## src/rtl/acc_seq_monitor.sv

```systemverilog
// Receive-side checker for the 4-phase accumulator sequencer: recovers the operand, then predicts and checks acc_in.
// Optional error counter is built only when ACCMON_ERR_COUNT_EN is defined; otherwise err_count is tied to 0.
module acc_seq_monitor #(
    parameter int WIDTH  = 32,
    parameter int CNT_W  = 8,
    parameter int STICKY = 1
) (
    input  logic             clk,
    input  logic             reset,
    input  logic             load_in,
    input  logic [WIDTH-1:0] acc_in,
    output logic [WIDTH-1:0] operand,
    output logic             operand_valid,
    output logic             mismatch,
    output logic             locked,
    output logic [CNT_W-1:0] err_count,
    output logic [1:0]       state
);
    localparam logic [1:0] IDLE  = 2'd0;
    localparam logic [1:0] SYNC  = 2'd1;
    localparam logic [1:0] TRACK = 2'd2;
    localparam logic [1:0] ERROR = 2'd3;

    logic [1:0]       ph, prevPh;
    logic [WIDTH-1:0] prevAcc, expVal;
    logic             checking, diff;

    always_comb begin
        expVal = '0;
        case (prevPh)
            2'd0:    expVal = -operand;
            2'd1:    expVal = operand & prevAcc;
            2'd2:    expVal = -prevAcc;
            default: expVal = operand + prevAcc;
        endcase
    end

    assign checking      = (state == TRACK || state == ERROR) && !load_in;
    assign diff          = acc_in != expVal;
    assign operand_valid = (state == TRACK || state == ERROR);
    assign locked        = (state == TRACK);

    always_ff @(posedge clk) begin
        if (reset) begin
            state    <= IDLE;
            ph       <= 2'd0;
            prevPh   <= 2'd0;
            prevAcc  <= '0;
            operand  <= '0;
            mismatch <= 1'b0;
        end else begin
            ph       <= load_in ? 2'd0 : ph + 2'd1;
            prevPh   <= ph;
            prevAcc  <= acc_in;
            mismatch <= checking && diff;
            if (load_in) begin
                state <= SYNC;
            end else begin
                case (state)
                    // ph==1 marks the 2nd cycle after load falls, even when load was held
                    SYNC: if (prevPh == 2'd0 && ph == 2'd1) begin
                        operand <= -acc_in;
                        state   <= TRACK;
                    end
                    TRACK: if (diff) state <= ERROR;
                    ERROR: if (!diff && STICKY == 0) state <= TRACK;
                    default: ;
                endcase
            end
        end
    end

`ifdef ACCMON_ERR_COUNT_EN
    always_ff @(posedge clk) begin
        if (reset)
            err_count <= '0;
        else if (checking && diff && err_count != {CNT_W{1'b1}})
            err_count <= err_count + 1'b1;
    end
`else
    assign err_count = '0;
`endif
endmodule

```

## config.mk

```make
export PLATFORM = ihp-sg13g2
export DESIGN_NAME = acc_seq_monitor
export DESIGN_NICKNAME = d
export VERILOG_FILES = /design/src/rtl/acc_seq_monitor.sv
export SDC_FILE = /design/constraint.sdc
export NUM_CORES = 1
export LEC_CHECK = 0
export BUFFER_PORTS_ARGS = -buffer_cell sg13g2_buf_2
export CAP_MARGIN = 20
export CORE_MARGIN = 20
export CORE_UTILIZATION = 64
export CTS_CLUSTER_DIAMETER = 200
export DETAILED_ROUTE_END_ITERATION = 7
export PLACE_DENSITY = 0.83
export SLEW_MARGIN = 0
export SYNTH_ARGS = -nofsm -noshare
export SYNTH_HDL_FRONTEND = slang
export SYNTH_SLANG_ARGS = --single-unit
```

## constraint.sdc

```tcl
create_clock -name clk -period 4.16 [get_ports clk]
set_input_delay 0.416 -clock clk [delete_from_list [all_inputs] [get_ports clk]]
set_output_delay 0.416 -clock clk [all_outputs]
set_load 0.01 [all_outputs]
```

Word level (Yosys, flattened, before mapping)
Cells that the tools add are included.

Bits in registers: 71. Latch bits: 0. Bits in writable memories: 0. Bits in read-only memories: 0. Input bits: 35. Output and inout port bits: 45. Word-level logic and storage cells: 42. Memories: 0.

Add/subtract/negate cells: 5. $mul: 0. Div/mod/pow operators: 0. $lt $le $gt $ge: 0. Equality and inequality tests: 11. Shifts and indexed selects: 0. Mux-type cells: 5. Bitwise logic cells: 2. Reduce and logical (&&, ||, !) cells: 12.

Operator list (number): negation 32 bit (3); one-hot mux 32 bit (3 select lines) (1); adder 32 bit (1); AND 32 bit (1); inequality test 32 bit (1); AND reduction 3 bit (3); equality test 2 x 1 -> 1 bit, second input constant (3); equality test 2 bit, second input constant (3); 2-to-1 mux 2 bit (2); one-hot mux 2 bit (2 select lines) (1); logical AND 1 bit (3); inequality test 3 x 2 -> 1 bit, second input constant (1); inequality test 3 bit, second input constant (1); nonzero test 3 bit (1); adder 2 x 1 -> 2 bit, second input constant (1); zero test 2 bit (1); inequality test 2 x 1 -> 1 bit, second input constant (1); inequality test 2 bit, second input constant (1); nonzero test 2 bit (1); OR reduction 2 bit (1); zero test 1 bit (1); logical OR 1 bit (1); 2-to-1 mux 1 bit (1); NOT 1 bit (1).

Longest topological paths before layout
Gate-level depths: netlist of run 1.

Depth in word-level cells: 6. Mapped depth: 19.

Worst setup path after synthesis of run 1
OpenSTA, ideal clock, no wires.

Path kind: input to register. Start point: input acc_in[1]. End point: register operand[31]. Library setup time: 0.123 ns. Arrival time: 2.762 ns. Setup slack: 1.276 ns. Cell stages on the path: 18. Buffers on the path: 4. Cells stage by stage: buf_4 > or4_1 > buf_4 > nor4_2 > and4_1 > buf_4 > nand4_1 > nor4_2 > and4_2 > nand2b_2 > nor3_2 > nand2b_2 > or4_1 > or3_1 > buf_4 > nor4_2 > xor2_1 > o21ai_1.

Longest elaborated chain between the ends: 1.

RTL lines: start: declaration (line 11) `input logic [WIDTH-1:0] acc_in,`; negation 32 bit (line 62) `operand <= -acc_in;`; end signal: assignment (line 62); end: declaration (line 12) `output logic [WIDTH-1:0] operand,`.

No other way between the ends. A chain may end at the register's enable or synchronous reset.

Final worst setup path of run 1
Start point: register operand[5]. End point: register mismatch.

Longest elaborated chain between the ends: 4.

RTL lines: adder 32 bit (tied with other cells) (line 34) `default: expVal = operand + prevAcc;`; one-hot mux 32 bit (3 select lines) (*) (line 30) `case (prevPh)`; inequality test 32 bit (*) (line 39) `assign diff = acc_in != expVal;`; logical AND 1 bit (*) (line 55) `mismatch <= checking && diff;`; end signal: assignment (line 55); end: declaration (line 14) `output logic mismatch,`.

Every way passes the cells marked *; elsewhere a longest branch is shown, timed or not.

==> run_results.csv, run 1 <==
group,metric,value,unit
timing,finalMaxSlewViolations,0,
synth,ys_ff_latch,71,
floorplanning,io_pins,80,
clock_tree,insertion_delay,0.31,ns
clock_tree,cts_resized,0,
timing,setup_slack,0.677,ns
clock_tree,cts_made_buffers,17,
place,dp_hpwl,30.5,mm
timing,drv_fanout,1,
detailed_routing,wl,37.9,mm
critical_path,r2r_slack,0.68,ns
pwr,p_leak,508,nW
critical_path,r2r-start,"operand[5]",
critical_path,crit_family,"simple AND/OR/NAND/NOR gates",
synth,yosys.area.top_type,"dfrbpq_1",
synth,synth_comb_area_leader,"simple AND/OR/NAND/NOR gates",
timing,hold_viol,0,
pwr,power_density,127,nW/um2
min_path,holdCritStartpoint,"load_in",
detailed_routing,ant_nets,0,
grt,grt_pass1_vias,9268,
critical_path,critPathBufInv,1,
synth,syn_avg_cell_area,11.7,um2
min_path,holdPathStages,2,
critical_path,arrival,3.67,ns
critical_path,cp_max_fo,8,
synth,syn-cell-area,15900,um2
layout,diodes,0,
clock_tree,cts_setup_buffers,0,
critical_path,r2r_end,"mismatch",
synth,synth.most_common_cell,"buf_1",
grt,grt.overflow.total,0,
floorplanning,fp.dieW,198,um
timing,final.setup.tns,0,ns
synth,yosysUniqueCellTypes,36,
synth,synth_top_area_share,0.219,
floorplanning,num_tap_cells,0,
synth,synth.area.top_cells,"dfrbpq_1 22%, buf_1 6.3%, o21ai_1 6.0%, nor2_1 5.7%, xnor2_1 5.4%",
grt,grt_first_pass_wirelength,59.7,mm
synth,ys_top_cells_by_count,"137 x buf_1, 126 x nor2_1, 106 x nand2_1, 106 x o21ai_1, 76 x nor3_1",
critical_path,max_stage_delay,0.43,ns
clock_tree,cts.clk_slew.worst_paths,0.03,ns
outcome,violations,"max-fanout violations",
floorplanning,fp.dieH,198,um
layout,fin_area,17500,um2
synth,yosys_most_used_dff,"dfrbpq_1",
detailed_routing,dr.pass1.iters,5,
synth,synth_compound_area_frac,0.180,
critical_path,crit_slowest_cell,"nand4_1",
clock_tree,htreeDepth,4,
synth,synth_xor_area_frac,0.0812,
detailed_routing,drcViolationCount,0,
detailed_routing,vias,10000,
layout,final_layout_size_suffix_gt1_frac,0.0686,
timing,rsz0062_at_grt,"no",
clock_tree,cts_tree,"done",
min_path,hold_end,"ph[0]",
grt,grt_antenna_before_repair,0,
clock_tree,clk_path_buf_depth,2,
clock_tree,clkSinkCount,71,
timing,finalSetupViolCount,0,
detailed_routing,drt_iter0_drc,941,
clock_tree,holdBufCountCts,0,
detailed_routing,routed_via_density,6.74,
timing,finalClockSkew,0.0167,ns
place,pre_cts_ws,0.684,ns
grt,grtUsageTotal,0.129,
place,io_buffers,71,
floorplanning,row_count,41,
timing,tightest_slew,0.523,ns
timing,fmax,0.287,GHz
layout,syn2layout_area_growth,9.91,%
timing,fin_crit,3.48,ns
place,gp_congestion,0.529,
outcome,status,"finished with violations",
critical_path,cpMostUsedCell,"nand4_1",
pwr,vdd_ir_drop_max,5.16,mV
synth,syn_inst,1358,
grt,grt_max_degree,17,
critical_path,r2r_cells,15,
min_path,min_path_type,"in -> reg",
detailed_routing,routedWlPerCell,25.5,um
pwr,total_power,2.22,mW
floorplanning,start_util,0.652,
critical_path,worstSetupPathType,"reg -> reg",
floorplanning,die-area,39100,um2
synth,ys_warn_count,1,
timing,slew_headroom,0.791,
synth,synthSimpleGateAreaFrac,0.386,
critical_path,crit_chain,"buf_1, a22oi_1, a221oi_1, nand4_1, a22oi_1, or3_1, mux2_1, nand4_1, xnor2_1, nor4_1, nand4_1, nor4_1, nand4_1, nor4_1, a21oi_1",
timing,period_share,0.837,
floorplanning,coreArea,24400,um2
synth,seq_area_frac_synth,0.219,
clock_tree,clock-root-buffer,"buf_8",
timing,hold_ws,0.283,ns
critical_path,worstSetupStartpointType,"flip-flop",
synth,synth_mux_area_frac,0.0297,
place,placed_area,16700,um2
layout,nNetsFinal,1514,
critical_path,worst_setup_path_end_kind,"flip-flop",
job,drv_cap,0,
critical_path,required,4.35,ns
## cell families after synthesis
family,Yosys count
other,2
flip-flops,71
AND/OR/NAND/NOR,658
multiplexers,26
AO/OA/AOI/OAI,279
XOR/XNOR,89
buffers and inverters,233
## area by class of cell
| cell class | instances | area, um2 |
|---|---|---|
| multi-input cells | 1052 | 10800 |
| fillers | 1289 | 6910 |
| flip-flops and latches | 71 | 3480 |
| repair buffers | 186 | 1480 |
| clock buffers | 17 | 749 |
| tie cells | 79 | 573 |
| inverters | 72 | 392 |
| clock inverters | 9 | 49.0 |
## report_power, final
group / total, mW / internal, mW / switching [mW]
Clock: 0.841 / 0.583 / 0.258
Sequential: 0.967 / 0.947 / 0.0202
Combinational: 0.408 / 0.165 / 0.243
Total: 2.22 / 1.70 / 0.521
## state kept, by name, indices dropped and copies added (netlist names)
signal    count
ph            2
prevPh        2
mismatch      1
operand      32
prevAcc      32
state         2
## through the flow
stage          instances  utilization
5_1_grt             1486        0.717
3_5_place_dp        1460        0.684
6_report            1486        0.717
3_3_place_gp        1460        0.684
4_1_cts             1486        0.717
2_1_floorplan       1435            -
## routing by layer
layer / track usage / part of all wire / routed length, um
Metal5: 0 / 0.0011 / 42
Metal4: 0.00285 / 0.084 / 3170
Metal3: 0.197 / 0.44 / 16500
Metal2: 0.332 / 0.48 / 18100
## cell usage in the layout (no fill, tap or decap), types with 8 or more instances in the layout
cell type and count:
a21oi_1 73, a22oi_1 50, nor3_1 76, or3_1 26
nand4_1 45, nand3_1 42, tielo 8, nand2_1 106
or4_1 23, buf_2 71, xnor2_1 59, o21ai_1 106
or2_1 29, nor2_1 126, buf_1 115, inv_1 81
nor4_1 28, and4_1 10, a221oi_1 32, mux2_1 26
a21o_1 18, nand2b_1 31, buf_16 16, nor2b_1 46
and3_1 11, nand3b_1 9, xor2_1 30, and2_1 36
dfrbpq_1 71, tiehi 71
## worst max path at each step
stage | start | end | slack (ns) | cells after the start
floorplan | acc_in[1] | operand[31] | 1.28 | 18
global placement | acc_in[0] | operand[31] | 0.85 | 15
detailed placement | acc_in[0] | operand[31] | 0.68 | 15
CTS | operand[5] | mismatch | 0.75 | 15
global route | operand[5] | mismatch | 0.47 | 15
finish | operand[5] | mismatch | 0.68 | 15
No activity file was read; power rests on OpenSTA's default activity.
==> run 2, diff against run 1 <==
--- a/config.mk
+++ b/config.mk
@@ -8,10 +8,10 @@
 export BUFFER_PORTS_ARGS = -buffer_cell sg13g2_buf_2
 export CAP_MARGIN = 20
 export CORE_MARGIN = 20
-export CORE_UTILIZATION = 64
+export CORE_UTILIZATION = 57
 export CTS_CLUSTER_DIAMETER = 200
 export DETAILED_ROUTE_END_ITERATION = 7
-export PLACE_DENSITY = 0.83
+export PLACE_DENSITY = 0.78
 export SLEW_MARGIN = 0
 export SYNTH_ARGS = -nofsm -noshare
 export SYNTH_HDL_FRONTEND = slang
==> constraint.sdc (replaced) <==
create_clock -name clk -period 3.2 [get_ports clk]
set_input_delay 0.32 -clock clk [delete_from_list [all_inputs] [get_ports clk]]
set_output_delay 0.32 -clock clk [all_outputs]
set_load 0.01 [all_outputs]
==> run 2 against run 1 <==
Against the previous run: the flow still finishes with violations (max-fanout violations); sequential share of layout area decreased by 0.30 points; register-to-register slack got worse by 0.52 ns; combinational power increased by 31%; core utilization decreased by 6.1 points; flip-flop and latch count unchanged; count of clock-buffer cells in the layout unchanged; design area increased by 1.5%.
==> run_results.csv, run 2 (synthesis results as in run 1) <==
group,metric,value,unit
layout,mostFrequentLayoutCell,"buf_1",
grt,grt_max_degree,17,
layout,syn2layout_area_growth,11.6,%
floorplanning,start_util,0.588,
layout,fin_area,17800,um2
pwr,power_density,163,nW/um2
clock_tree,clk_path_buf_depth,2,
timing,finalSetupViolCount,0,
pwr,total_power,2.89,mW
detailed_routing,routed_via_density,6.69,
floorplanning,die-area,42900,um2
detailed_routing,vias,10100,
outcome,violations,"max-fanout violations",
floorplanning,coreArea,27100,um2
grt,grtUsageTotal,0.122,
layout,nNetsFinal,1542,
floorplanning,row_count,43,
detailed_routing,dr.pass1.iters,5,
timing,finalClockSkew,0.00961,ns
critical_path,required,3.38,ns
clock_tree,clock-root-buffer,"buf_8",
place,gp_congestion,0.521,
place,dp_cells,1477,
grt,grt_most_used_layer,"Metal2",
grt,grt_antenna_before_repair,0,
timing,tightest_slew,0.472,ns
pwr,p_leak,658,nW
clock_tree,htreeDepth,4,
critical_path,arrival,3.22,ns
floorplanning,io_pins,80,
place,io_buffers,71,
clock_tree,cts_made_buffers,17,
place,placed_area,16800,um2
layout,diodes,0,
floorplanning,fp.dieW,207,um
outcome,status,"finished with violations",
critical_path,r2r_slack,0.15,ns
floorplanning,num_tap_cells,0,
timing,hold_ws,0.187,ns
grt,grt.overflow.total,0,
grt,grtUsagemetal3,0.196,
layout,layout_common_cells,"135 x buf_1, 126 x nor2_1, 106 x nand2_1, 106 x o21ai_1, 81 x inv_1",
detailed_routing,drcViolationCount,0,
place,dp_hpwl,31.3,mm
clock_tree,cts.clk_slew.worst_paths,0.03,ns
detailed_routing,ant_nets,0,
timing,fin_crit,3.05,ns
critical_path,cp_max_fo,6,
detailed_routing,routedWlPerCell,26.0,um
critical_path,worstSetupPathType,"reg -> reg",
grt,metal2_usage,0.303,
grt,metal4_usage,0.00115,
job,drv_cap,0,
timing,setup_slack,0.154,ns
place,pre_cts_ws,0.0721,ns
timing,slew_headroom,0.812,
layout,final_layout_size_suffix_gt1_frac,0.0760,
clock_tree,clkSinkCount,71,
timing,finalMaxSlewViolations,0,
min_path,min_path_type,"in -> reg",
layout,largest_registers,"operand (32), prevAcc (32)",
timing,fmax,0.328,GHz
clock_tree,cts_tree,"done",
clock_tree,insertion_delay,0.31,ns
detailed_routing,wl,39.3,mm
critical_path,worst_setup_path_end_kind,"flip-flop",
timing,period_share,0.952,
timing,hold_viol,0,
critical_path,worstSetupStartpointType,"flip-flop",
pwr,vdd_ir_drop_max,14.5,mV
layout,final_cells,1514,
timing,drv_fanout,1,
grt,grt_first_pass_wirelength,61.1,mm
detailed_routing,drt_iter0_drc,799,
floorplanning,fp.dieH,207,um
grt,grt_pass1_vias,9383,
-- run 2: changes by cell type in the layout (fill, tap and decap cells not counted), sizes merged --
| cell | previous run | this run |
|---|---|---|
| buf | 203 | 231 |
-- run 2: path summary, 6_finish.rpt --
check              startpoint       end  cells after the start
setup / recovery  operand[14]  state[0]                     15
hold / removal        load_in     ph[0]                      2
setup reg to reg  operand[14]  state[0]                     15
hold reg to reg         ph[0]     ph[0]                      1
-- run 2: where the power goes --
part	total [mW]	internal, mW	switching [mW]
sequential	1.26	1.23	0.0298
combinational	0.534	0.219	0.314
clock	1.09	0.757	0.337
-- run 2: per-stage QoR --
stage	setup TNS [ns]	utilization
2_1_floorplan	0	-
4_1_cts	0	0.651
3_3_place_gp	0	0.621
6_report	0	0.656
5_1_grt	-0.0123	0.656
3_5_place_dp	0	0.621
-- run 2: critical path: stages, from the launching register on --
cell and delay [ns]:
dfrbpq_1 0.24, buf_1 0.16, xor2_1 0.18, and4_1 0.16, or3_1 0.18, a21oi_1 0.24
a221oi_1 0.19, nor4_1 0.37, nor3_1 0.16, nor3_2 0.18, mux2_1 0.21, mux2_1 0.14
nand4_1 0.11, buf_2 0.12, nor4_1 0.18, a21oi_1 0.10
-- run 2: layer usage --
layer   up-vias  wire [um]
Metal5        -          3
Metal2     4633      18700
Metal3      514      17700
Metal1     4982          -
Metal4        2       2920
-- run 2: repair_timing --
| action | 4_1_cts | 5_1_grt |
|---|---|---|
| setup buffers | 0 | 11 |
| hold buffers | 0 | 0 |
| setup endpoints to repair | 0 | 2 |
| resized for setup | 0 | 5 |
-- run 2: cell type report --
type,count,area [um2]
tie cells,79,573
inverters,72,392
repair buffers,214,1710
fillers,1497,9320
clock inverters,9,49.0
clock buffers,17,749
multi-input cells,1052,10800
flip-flops and latches,71,3480
==> run 3, diff against run 2 <==
==> constraint.sdc (replaced) <==
create_clock -name clk -period 2.7 [get_ports clk]
set_input_delay 0.27 -clock clk [delete_from_list [all_inputs] [get_ports clk]]
set_output_delay 0.27 -clock clk [all_outputs]
set_load 0.01 [all_outputs]
==> run 3 against run 2 <==
Against the previous run: the flow finishes with violations (max-fanout violations, negative setup slack); hold slack got worse by 0.092 ns; clock skew up 0.0069 ns; worst setup slack worse by 0.15 ns; sequential share of layout area decreased by 1.4 points; fmax is 13% higher; count of clock-buffer cells in the layout stayed put; global-route usage rose by 0.68 points; critical endpoint unchanged; largest cell class unchanged; largest power group unchanged.
==> run_results.csv, run 3 (synthesis results as in run 1) <==
group,metric,value,unit
floorplanning,io_pins,80,
timing,setup_slack,-0.000230,ns
place,io_buffers,71,
floorplanning,num_tap_cells,0,
clock_tree,clock-root-buffer,"buf_8",
timing,final.setup.tns,-0.000230,ns
detailed_routing,ant_nets,0,
min_path,min_path_type,"in -> reg",
floorplanning,die-area,42900,um2
clock_tree,cts.clk_slew.worst_paths,0.03,ns
job,drv_cap,0,
floorplanning,coreArea,27100,um2
grt,grt_most_used_layer,"Metal2",
critical_path,crit_chain,"a22oi_1, a221oi_1, nand4_1, buf_4, nand3_1, buf_2, and2_1, buf_1, buf_2, a221oi_1, or4_1, o21ai_1, and4_2, or3_1, nand4_1, o21ai_1, nor4_2, a21oi_1",
detailed_routing,drcViolationCount,0,
grt,grt_first_pass_wirelength,64.4,mm
layout,mostFrequentLayoutCell,"buf_1",
critical_path,arrival,2.88,ns
detailed_routing,wl,41.7,mm
timing,fin_crit,2.70,ns
place,dp_cells,1600,
grt,grt_pass1_vias,9827,
critical_path,r2r_slack,-0.0002,ns
pwr,power_density,182,nW/um2
clock_tree,cts_made_buffers,17,
pwr,vdd_ir_drop_max,7.88,mV
critical_path,worstSetupPathType,"reg -> reg",
layout,syn2layout_area_growth,20.4,%
layout,final_layout_size_suffix_gt1_frac,0.115,
timing,fmax,0.370,GHz
clock_tree,insertion_delay,0.31,ns
critical_path,critPathBufInv,4,
grt,metal2_usage,0.322,
timing,drv_fanout,1,
timing,period_share,1.00,
place,placed_area,17800,um2
layout,diodes,0,
grt,grt_max_degree,17,
grt,metal4_usage,0.00607,
floorplanning,fp.dieH,207,um
layout,fin_area,19200,um2
critical_path,worst_setup_path_end_kind,"flip-flop",
place,dp_hpwl,33.3,mm
critical_path,worstSetupStartpointType,"flip-flop",
timing,finalMaxSlewViolations,0,
critical_path,max_stage_delay,0.25,ns
grt,grt_antenna_before_repair,0,
detailed_routing,routed_via_density,6.52,
floorplanning,fp.dieW,207,um
detailed_routing,drt_iter0_drc,958,
critical_path,crit_slowest_cell,"and4_2",
timing,finalSetupViolCount,1,
clock_tree,clk_path_buf_depth,2,
critical_path,r2r_end,"state[0]",
layout,final_cells,1650,
layout,finish.utilization,0.708,
clock_tree,clkSinkCount,71,
min_path,hold_end,"ph[0]",
critical_path,crit_family,"simple AND/OR/NAND/NOR gates",
pwr,p_leak,586,nW
layout,nNetsFinal,1678,
layout,layout_common_cells,"233 x buf_1, 124 x nor2_1, 106 x o21ai_1",
timing,hold_ws,0.0951,ns
grt,grtUsagemetal3,0.201,
clock_tree,holdBufCountCts,0,
clock_tree,cts_tree,"done",
detailed_routing,routedWlPerCell,25.2,um
outcome,violations,"max-fanout violations, negative setup slack",
detailed_routing,dr.pass1.iters,5,
timing,finalClockSkew,0.0166,ns
timing,hold_viol,0,
min_path,holdCritStartpoint,"reset",
outcome,status,"finished with violations",
grt,grtUsageTotal,0.129,
timing,tightest_slew,0.562,ns
critical_path,r2r-start,"operand[6]",
critical_path,cp_max_fo,5,
min_path,holdPathStages,2,
detailed_routing,vias,10800,
critical_path,r2r_cells,18,
layout,largest_registers,"operand (32), prevAcc (32)",
timing,slew_headroom,0.776,
critical_path,required,2.88,ns
timing,rsz0062_at_grt,"yes",
place,gp_congestion,0.529,
floorplanning,row_count,43,
floorplanning,start_util,0.588,
grt,grt.overflow.total,0,
clock_tree,htreeDepth,4,
layout,fill_cells,1425,
run 3: cell count changes in the layout (fill, tap and decap cells not counted), moves of 9 or more:
cell	previous run	this run
dfrbpq_2	0	9
buf_1	135	233
dfrbpq_1	71	62
buf_2	77	103
nor4_2	7	16
nor4_1	26	17
run 3: final cells by class:
class	instances	area [um2]	share of cell area
Timing Repair Buffer	350	2900	0.152
Inverter	72	392	0.0205
Clock inverter	9	49.0	0.00256
Tie cell	79	573	0.0299
Sequential cell	71	3490	0.182
Multi-Input combinational cell	1052	11000	0.574
Clock buffer	17	749	0.0391
run 3: stage by stage:
stage | power, mW | setup WS (ns)
after global routing | 3.63 | -0.236
after global placement | 2.13 | -0.0842
final | 3.49 | -0.000230
after CTS | 3.47 | 0.00173
after detailed placement | 2.15 | -0.211
after floorplan | 1.96 | -0.0259
run 3: repair_timing:
item | 4_1_cts | 5_1_grt
setup endpoints to repair | 2 | 3
gates resized for setup | 14 | 43
setup buffers | 7 | 17
pin swaps | 12 | 40
run 3: metal layers:
layer / routed length [um] / share of wire
Metal2: 19500 / 0.47
Metal3: 18300 / 0.44
Metal4: 3650 / 0.088
Metal5: 160 / 0.0038
run 3: worst max path at each step:
| stage | start | endpoint | slack, ns | cells past startpoint |
|---|---|---|---|---|
| 2_1_floorplan | acc_in[1] | operand[31] | -0.03 | 18 |
| 3_3_place_gp | prevAcc[5] | mismatch | -0.08 | 17 |
| 3_5_place_dp | prevAcc[1] | mismatch | -0.21 | 15 |
| 4_1_cts | operand[5] | mismatch | 0.002 | 17 |
| 5_1_grt | operand[6] | state[0] | -0.24 | 17 |
| 6_report | operand[6] | state[0] | -0.0002 | 18 |
run 3: power by group:
group / switching [mW] / internal (mW) / total [mW]
clock network: 0.404 / 0.898 / 1.30
registers: 0.0273 / 1.46 / 1.49
logic: 0.404 / 0.295 / 0.700
